$ cat config.mk
export PLATFORM = asap7
export DESIGN_NAME = stress_seq_hist
export DESIGN_NICKNAME = d
export VERILOG_FILES = /design/src/rtl/stress_pkg.sv /design/src/rtl/stress_seq_hist.sv
export SDC_FILE = /design/constraint.sdc
export NUM_CORES = 1
export LEC_CHECK = 0
export ABC_AREA = 1
export BUFFER_PORTS_ARGS = -buffer_cell BUFx2_ASAP7_75t_R
export CAP_MARGIN = 30
export CORE_AREA = 0.5 0.5 4.6 4.8
export CORNER = BC
export DETAILED_ROUTE_END_ITERATION = 8
export DIE_AREA = 0 0 5.1 5.3
export SLEW_MARGIN = 40
export SYNTH_ARGS = -nofsm -noshare
export SYNTH_HDL_FRONTEND = slang
export SYNTH_SLANG_ARGS = --single-unit
export TNS_END_PERCENT = 30
$ cat constraint.sdc
# times in ps, capacitances in fF
create_clock -name clk -period 130 [get_ports clk]
set_input_delay 6.5 -clock clk [delete_from_list [all_inputs] [get_ports clk]]
set_output_delay 6.5 -clock clk [all_outputs]
set_load 2 [all_outputs]
$ cat src/rtl/stress_pkg.sv
// rtl/stress_pkg.sv - shared types and defaults for the fabric stress generator/checker pair
package stress_pkg;

    typedef enum logic [1:0] {
        ST_FILL   = 2'd0,
        ST_TRAIN  = 2'd1,
        ST_LOCKED = 2'd2
    } stress_state_e;

    localparam int STRESS_DEFAULT_WIDTH = 4;
    localparam logic [STRESS_DEFAULT_WIDTH-1:0] STRESS_DEFAULT_TAPS = 4'b1111;

endpackage

$ cat src/rtl/stress_seq_hist.sv
// rtl/stress_seq_hist.sv - received-bit history shift register and next-bit prediction
module stress_seq_hist
    import stress_pkg::*;
#(
    parameter int              WIDTH = STRESS_DEFAULT_WIDTH,
    parameter logic [WIDTH-1:0] TAPS  = STRESS_DEFAULT_TAPS
) (
    input  logic             clk,
    input  logic             rst_n,
    input  logic             shift_en,
    input  logic             in_bit,
    output logic [WIDTH-1:0] hist,
    output logic             p
);

    // Received bit (not the prediction) enters history, so the checker resyncs on its own
    always_ff @(posedge clk) begin
        if (!rst_n) begin
            hist <= '0;
        end else if (shift_en) begin
            hist <= {hist[WIDTH-2:0], in_bit};
        end
    end

    assign p = ^(hist & TAPS);

endmodule

## Word level (Yosys, flattened, before mapping)

Cells that the tools add are included.

| storage, ports and cells | value |
|---|---|
| memory bits (writable) | 0 |
| memories kept | 0 |
| output and inout port bits | 5 |
| word-level logic and storage cells | 2 |
| bits in latches | 0 |
| bits in read-only memories | 0 |
| input bits | 4 |
| flip-flop bits (word level) | 4 |

| operators by class | value |
|---|---|
| div/mod/pow operators | 0 |
| bitwise gates (word level) | 0 |
| $add $sub $neg | 0 |
| mux-type cells | 0 |
| reductions and logical operators | 1 |
| multipliers | 0 |
| magnitude comparators | 0 |
| equality and inequality tests | 0 |
| shifts and indexed selects | 0 |

Operator list:

| operator | count |
|---|---|
| parity 4 bit | 1 |

## Logic depth before layout (Yosys ltp)

Gate-level depths: netlist of run 1.

| depth | value |
|---|---|
| depth in word-level cells | 1 |
| gate-level depth with buffers | 3 |
| mapped depth without buffers | 3 |

## Least setup slack after synthesis of run 1

No wires, ideal clock.

| timing path | value |
|---|---|
| path type | reg-to-output |
| start | register hist[0] |
| end | output port p |
| arrival | 91.5 ps |
| stages on the path, launching flop included | 3 |
| path slack | 32.0 ps |
| required time | 123.5 ps |
| path buffers | 0 |
| cell sequence | DFFHQNx1 -> XOR2x1 -> XOR2x1 |

| on the way | value |
|---|---|
| longest elaborated chain between the ends | 1 |

RTL lines:

| element | RTL line | source |
|---|---|---|
| start: declaration | stress_seq_hist.sv:12 | `output logic [WIDTH-1:0] hist,` |
| start signal: assignment | stress_seq_hist.sv:21 | `hist <= {hist[WIDTH-2:0], in_bit};` |
| parity 4 bit | stress_seq_hist.sv:25 | `assign p = ^(hist & TAPS);` |
| end: declaration | stress_seq_hist.sv:13 | `output logic p` |

Every way passes these cells.

## Final worst setup path of run 1

| timing path | value |
|---|---|
| start | register hist[1] |
| end | output port p |

The elaborated chain is that of the path after synthesis.

==> results of run 1 <==
==> metrics by stage <==
stage	power [mW]	cell area [um^2]	setup TNS, ps	setup slack [ps]	hold slack, ps
floorplan	0.0773	3.02	0	32.0	5.25
global placement	0.0901	4.56	0	16.6	22.2
finish	0.144	5.31	-0.343	-0.343	3.25
global route	0.151	5.31	-4.12	-4.12	3.22
CTS	0.146	5.31	-1.28	-1.28	3.00
detailed placement	0.0901	4.56	0	16.6	22.2
==> worst max-delay path, delay by kind of cell, from the launching register on <==
kind	cells	cell delay, ps
XOR/XNOR	2	40
buffers and inverters	1	15
flip-flops	1	44
==> path summary, 6_finish.rpt <==
check	start	end	slack [ps]	depth (start not counted)
setup / recovery	hist[1]$_SDFFE_PN0P_	p	-0.3	3
hold / removal	shift_en	hist[0]$_SDFFE_PN0P_	3	3
setup reg to reg	hist[1]$_SDFFE_PN0P_	hist[2]$_SDFFE_PN0P_	29	3
hold reg to reg	hist[0]$_SDFFE_PN0P_	hist[0]$_SDFFE_PN0P_	52	2
==> cell type report <==
| type | instances | area (um^2) |
|---|---|---|
| Inverter | 5 | 0.262 |
| Tap cell | 30 | 0.875 |
| Timing Repair Buffer | 15 | 1.17 |
| Sequential cell | 4 | 1.20 |
| Multi-Input combinational cell | 14 | 1.59 |
| Fill cell | 94 | 11.1 |
| Clock buffer | 3 | 0.219 |
==> layout by cell type, fill, tap and decap left out, drive strengths merged <==
cell type  synthesis  layout
OAI21              1       1
XOR2               3       3
DFFHQN             4       4
AOI21              1       1
INV                5       5
NAND2              6       6
AND3               3       3
BUF                0      18
==> layer usage <==
| layer | track usage (%) | wire (um) |
|---|---|---|
| M7 | 0 | 0 |
| M6 | 0 | 0 |
| M5 | 3.00 | 3 |
| M4 | 0.708 | 5 |
| M3 | 3.43 | 13 |
| M2 | 6.19 | 20 |
==> cell families (layout without fill, tap and decap cells) <==
| group | count (synthesis) | count (layout) |
|---|---|---|
| flops | 4 | 4 |
| simple gates | 9 | 9 |
| xor+xnor | 3 | 3 |
| compound gates | 2 | 2 |
| buf+inv | 5 | 23 |
==> repair_timing <==
item | CTS | global route
setup buffers | 3 | 0
gates resized for setup | 3 | 0
pin swaps | 2 | 2
hold endpoints to repair | 4 | 0
cloned | 0 | 0
endpoints found under the setup margin | 1 | 1
hold buffers | 3 | 0
==> power by group through the flow <==
stage               clock (mW)  sequential [mW]  combinational [mW]
global placement             0           0.0556              0.0345
finish                  0.0481           0.0537              0.0424
floorplan                    0           0.0560              0.0213
global route            0.0527           0.0539              0.0443
CTS                     0.0491           0.0537              0.0427
detailed placement           0           0.0557              0.0344
==> summary.md, run 1 <==
| Metric | Value |
|---|---|
| Status | `finished with violations` |
| Failing checks | `setup timing` |
| Global-route wire length before repair | `78 um` |
| Post-synth top area share | `38.6%` |
| Worst Tran Pin Value | `24.1 ps` |
| Root buf cell | `BUFx2` |
| Die outline height | `5.30 um` |
| CTS tree | `built` |
| Final Setup Violations | `1` |
| Yosys cell types | `8` |
| HP Class | `in -> reg` |
| Unrepaired setup endpoints after global routing | `true` |
| Required time worst endpoint | `124 ps` |
| Critical Path, Cell by Cell | `XOR2x1 -> XOR2x1 -> BUFx3` |
| Top post-synthesis cells by area | `DFFHQNx1 (39%), NAND2x1 (17%), XOR2x1 (17%)` |
| Async SR Flop Fraction | `0%` |
| Worst slew margin | `92.5%` |
| Xor/xnor share of the synthesized area | `17.4%` |
| Leakage power | `3.12 nW` |
| Vias in the first global route | `221` |
| YS warnings | `1` |
| Simple-Gate Fraction of Synth Area | `27.5%` |
| Post-route ant nets | `0` |
| Routed wire length | `43 um` |
| I/O pins | `9` |
| Die X-Extent | `5.10 um` |
| Seq/Total Area, Yosys | `38.6%` |
| Total grt overflow | `0` |
| I/O Buffers | `8` |
| Power share of the sequential group | `37.2%` |
| Fraction of layout cells with a size suffix above 1 | `58.5%` |
| Max-cap violation count | `0` |
| Fin util | `32.4%` |
| Ys flop type | `DFFHQNx1` |
| VDD IR max | `0.00456 V` |
| Core area | `16.4 um^2` |
| Fmax | `7670 MHz` |
| PD cells | `27200 nW/um^2` |
| Area growth syn-to-layout | `75.8%` |
| Antenna Cells | `0` |
| Initial Util | `18.4%` |
| GRT Total Usage | `2.60%` |
| Detailed placement HPWL | `34.7 um` |
| CTS H-tree depth | `1` |
| Most frequent cells after synthesis | `NAND2x1 (6), DFFHQNx1 (4), INVx1 (4)` |
| Logic pwr share | `29.4%` |
| Critical path type | `reg -> out` |
| Switching part of the total power | `27.0%` |
| Number of flip-flops in the largest register | `4` |
| Clock Skew | `0.822 ps` |
| Max FO, Critical Path | `2` |
| Internal power | `105 uW` |
| Data arrival time of the critical path | `124 ps` |
| Largest net degree at the start of global routing | `6` |
| Worst Setup End Kind | `primary output` |
| Drt wl/cell | `0.606 um` |
| Largest family of logic cells by synthesized area | `simple AND/OR/NAND/NOR gates` |
| Clock tree buffer depth | `2` |
| Worst setup SP type | `flop` |
| Synth Instances | `23` |
| Clock sink total | `4` |
| Synthesized-area fraction occupied by adder cells | `0%` |
| Die ar. | `27.0 um^2` |
| Max incr delay on CP | `44 ps` |
| Drt via density | `3.30` |
| Tcrit/Tclk final | `100%` |
| Compound-cell area share of the yosys netlist | `7.73%` |
| Clk Latency, worst-skew pair | `25 ps` |
| Most used cell along the critical path | `XOR2x1` |
| Largest regs | `hist: 4 flops` |
| Clock power frac | `33.4%` |
| Mapped cell area | `3.02 um^2` |
| Mapped Nets | `27` |
| Final Non-Filler Cells | `71` |
| Core Rows | `15` |
| Nets@finish | `47` |
| Count leader, synth | `NAND2x1` |
| Final hold vios | `0` |
| Routed vias | `234` |
| Register with the most flip-flops | `hist` |
| Slowest-stage cell, CP | `DFFHQNx2` |
| Net switching power | `38.9 uW` |
| Clock Pin Slew Worst Setup and Hold Paths | `7 ps` |
| Fin. max-slew vios | `0` |
| Final GP Congestion | `0.472` |
| CTS buffer count | `3` |
| Synth area leader | `DFFHQNx1` |
| Final min period | `130 ps` |
| Mapped Avg Cell Area | `0.131 um^2` |
| Worst setup margin | `-0.343 ps` |
| First-pass DRT Iterations | `1` |
| Drt first-iter violations | `0` |
| DRC Markers | `0` |
| Placed insts | `62` |
| Synth Register Bits | `4` |
Note: power is estimated with default switching activity, not from simulation.
==> inputs of run 2 (changes only) <==
==> constraint.sdc (replaced) <==
# times in ps, capacitances in fF
create_clock -name clk -period 168 [get_ports clk]
set_input_delay 8.4 -clock clk [delete_from_list [all_inputs] [get_ports clk]]
set_output_delay 8.4 -clock clk [all_outputs]
set_load 2 [all_outputs]
==> summary.md, run 2 (same netlist as run 1, synthesis figures left out) <==
| Metric | Value |
|---|---|
| Logic pwr share | `24.8%` |
| Final Setup Violations | `0` |
| Die outline height | `5.30 um` |
| GRT Total Usage | `2.57%` |
| Most used cell along the critical path | `XOR2x1` |
| DRC Markers | `0` |
| Worst Min Path Start | `shift_en` |
| Post-route ant nets | `0` |
| Antenna Cells | `0` |
| CTS tree | `built` |
| Total chip power | `107 uW` |
| Leakage power | `2.60 nW` |
| Switching part of the total power | `27.6%` |
| I/O Buffers | `8` |
| Max-cap violation count | `0` |
| Most frequent cells in the layout | `BUFx2 (14), NAND2x1 (6), INVx1 (4), DFFHQNx1 (4)` |
| R2R depth | `2` |
| Clock Pin Slew Worst Setup and Hold Paths | `7 ps` |
| Unrepaired setup endpoints after global routing | `false` |
| Fraction of layout cells with a size suffix above 1 | `48.6%` |
| Routed vias | `213` |
| Routed wire length | `44 um` |
| CP bufs+invs | `1` |
| I/O pins | `9` |
| # Post-CTS Setup Buffers | `0` |
| Die X-Extent | `5.10 um` |
| R2R setup slack | `72 ps` |
| HP Class | `in -> reg` |
| Core area | `16.4 um^2` |
| Drt via density | `3.18` |
| Final min period | `143 ps` |
| Total negative setup slack | `0 ps` |
| Tcrit/Tclk final | `85.3%` |
| Status | `finished clean` |
| Routed M3 length | `17 um` |
| M4 wire length | `5 um` |
| Fin. max-slew vios | `0` |
| Slowest-stage cell, CP | `DFFHQNx1` |
| Data arrival time of the critical path | `135 ps` |
| First-pass DRT Iterations | `2` |
| FF-to-FF Start | `hist[2]$_SDFFE_PN0P_` |
| Detailed placement HPWL | `36.5 um` |
| Vias in the first global route | `210` |
| Number of flip-flops in the largest register | `4` |
| Die ar. | `27.0 um^2` |
| VDD IR max | `0.00355 V` |
| Most common cell after layout, fill and taps aside | `BUFx2` |
| Wire length on M2 | `17 um` |
| Post-cts resize count | `0` |
| Drt first-iter violations | `1` |
| Hold Path Sink | `hist[0]$_SDFFE_PN0P_` |
| Largest net degree at the start of global routing | `6` |
| Final hold vios | `0` |
| Area growth syn-to-layout | `62.8%` |
| Fmax | `6980 MHz` |
| Worst Tran Pin Value | `40.0 ps` |
| Worst setup SP type | `flop` |
| Max FO, Critical Path | `4` |
| Drt wl/cell | `0.657 um` |
| Worst Setup End Kind | `primary output` |
| CTS H-tree depth | `1` |
| Clock sink total | `4` |
| Fill cell count | `92` |
| Root buf cell | `BUFx2` |
| Core Rows | `15` |
| Global-route wire length before repair | `74 um` |
| CP top delay family | `flip-flops` |
| Initial Util | `18.4%` |
| Clock power frac | `34.8%` |
| PD cells | `21700 nW/um^2` |
| Reg2reg end | `hist[2]$_SDFFE_PN0P_` |
| Required time worst endpoint | `160 ps` |
| Total grt overflow | `0` |
| Nets@finish | `43` |
| Max incr delay on CP | `48 ps` |
| Hold depth | `3` |
| Worst slew margin | `87.5%` |
| Clock Skew | `0.696 ps` |
| Internal power | `77.3 uW` |
| CTS buffer count | `3` |
| Largest regs | `hist: 4 flops` |
| Clock tree buffer depth | `2` |
| Register with the most flip-flops | `hist` |
| Critical path type | `reg -> out` |
| Power share of the sequential group | `40.4%` |
| Final GP Congestion | `0.472` |
| Clk Latency, worst-skew pair | `25 ps` |
| Critical Path, Cell by Cell | `XOR2x1 -> XOR2x1 -> BUFx2` |
| Net switching power | `29.5 uW` |
[run 2: worst max-delay path by stage]
stage	from	end	depth (start not counted)
3_5_place_dp	hist[0]$_SDFFE_PN0P_	p	3
5_1_grt	hist[0]$_SDFFE_PN0P_	p	3
3_3_place_gp	hist[1]$_SDFFE_PN0P_	p	3
4_1_cts	hist[0]$_SDFFE_PN0P_	p	3
2_1_floorplan	hist[0]$_SDFFE_PN0P_	p	2
6_report	hist[0]$_SDFFE_PN0P_	p	3
[run 2: per-layer routing]
| metal | GRT usage (%) | share of wire [%] | vias to the layer above |
|---|---|---|---|
| M7 | 0 | 0 | - |
| M6 | 0 | 0 | 0 |
| M5 | 3.00 | 6.8 | 0 |
| M4 | 1.24 | 11 | 4 |
| M3 | 3.67 | 39 | 12 |
| M2 | 5.20 | 39 | 106 |
| M1 | - | - | 91 |
[run 2: worst min-delay path, delay by kind of cell]
kind                   cells  cell delay [ps]
AOI/OAI and AO/OA          1                7
buffers and inverters      2               24
[run 2: power by group through the flow]
| stage | clock network [mW] | registers (mW) | logic [mW] |
|---|---|---|---|
| after global placement | 0 | 0.0438 | 0.0251 |
| after floorplan | 0 | 0.0433 | 0.0165 |
| final | 0.0372 | 0.0431 | 0.0265 |
| after CTS | 0.0378 | 0.0432 | 0.0267 |
| after detailed placement | 0 | 0.0438 | 0.0251 |
| after global routing | 0.0405 | 0.0433 | 0.0275 |
[run 2: cell type report]
type	count	area [um^2]	area share, %
Multi-Input combinational cell	14	1.59	32.3
Sequential cell	4	1.17	23.7
Tap cell	30	0.875	17.8
Timing Repair Buffer	11	0.802	16.3
Inverter	5	0.262	5.34
Clock buffer	3	0.219	4.45
[run 2: per-stage QoR]
step                std cells  worst slack, ps  hold WS [ps]  cell area (um^2)  utilization [%]
floorplan                  23             68.1          7.15              3.02                -
global placement           61             52.2          24.4              4.48             27.3
detailed placement         61             51.8          24.4              4.48             27.3
CTS                        67             23.8          5.12              4.91             30.0
global route               67             21.0          4.98              4.91             30.0
finish                     67             24.7          5.62              4.91             30.0
[run 2: repair_timing]
item	CTS	global route
setup endpoints to repair	0	0
hold endpoints to repair	4	0
hold buffers	3	0
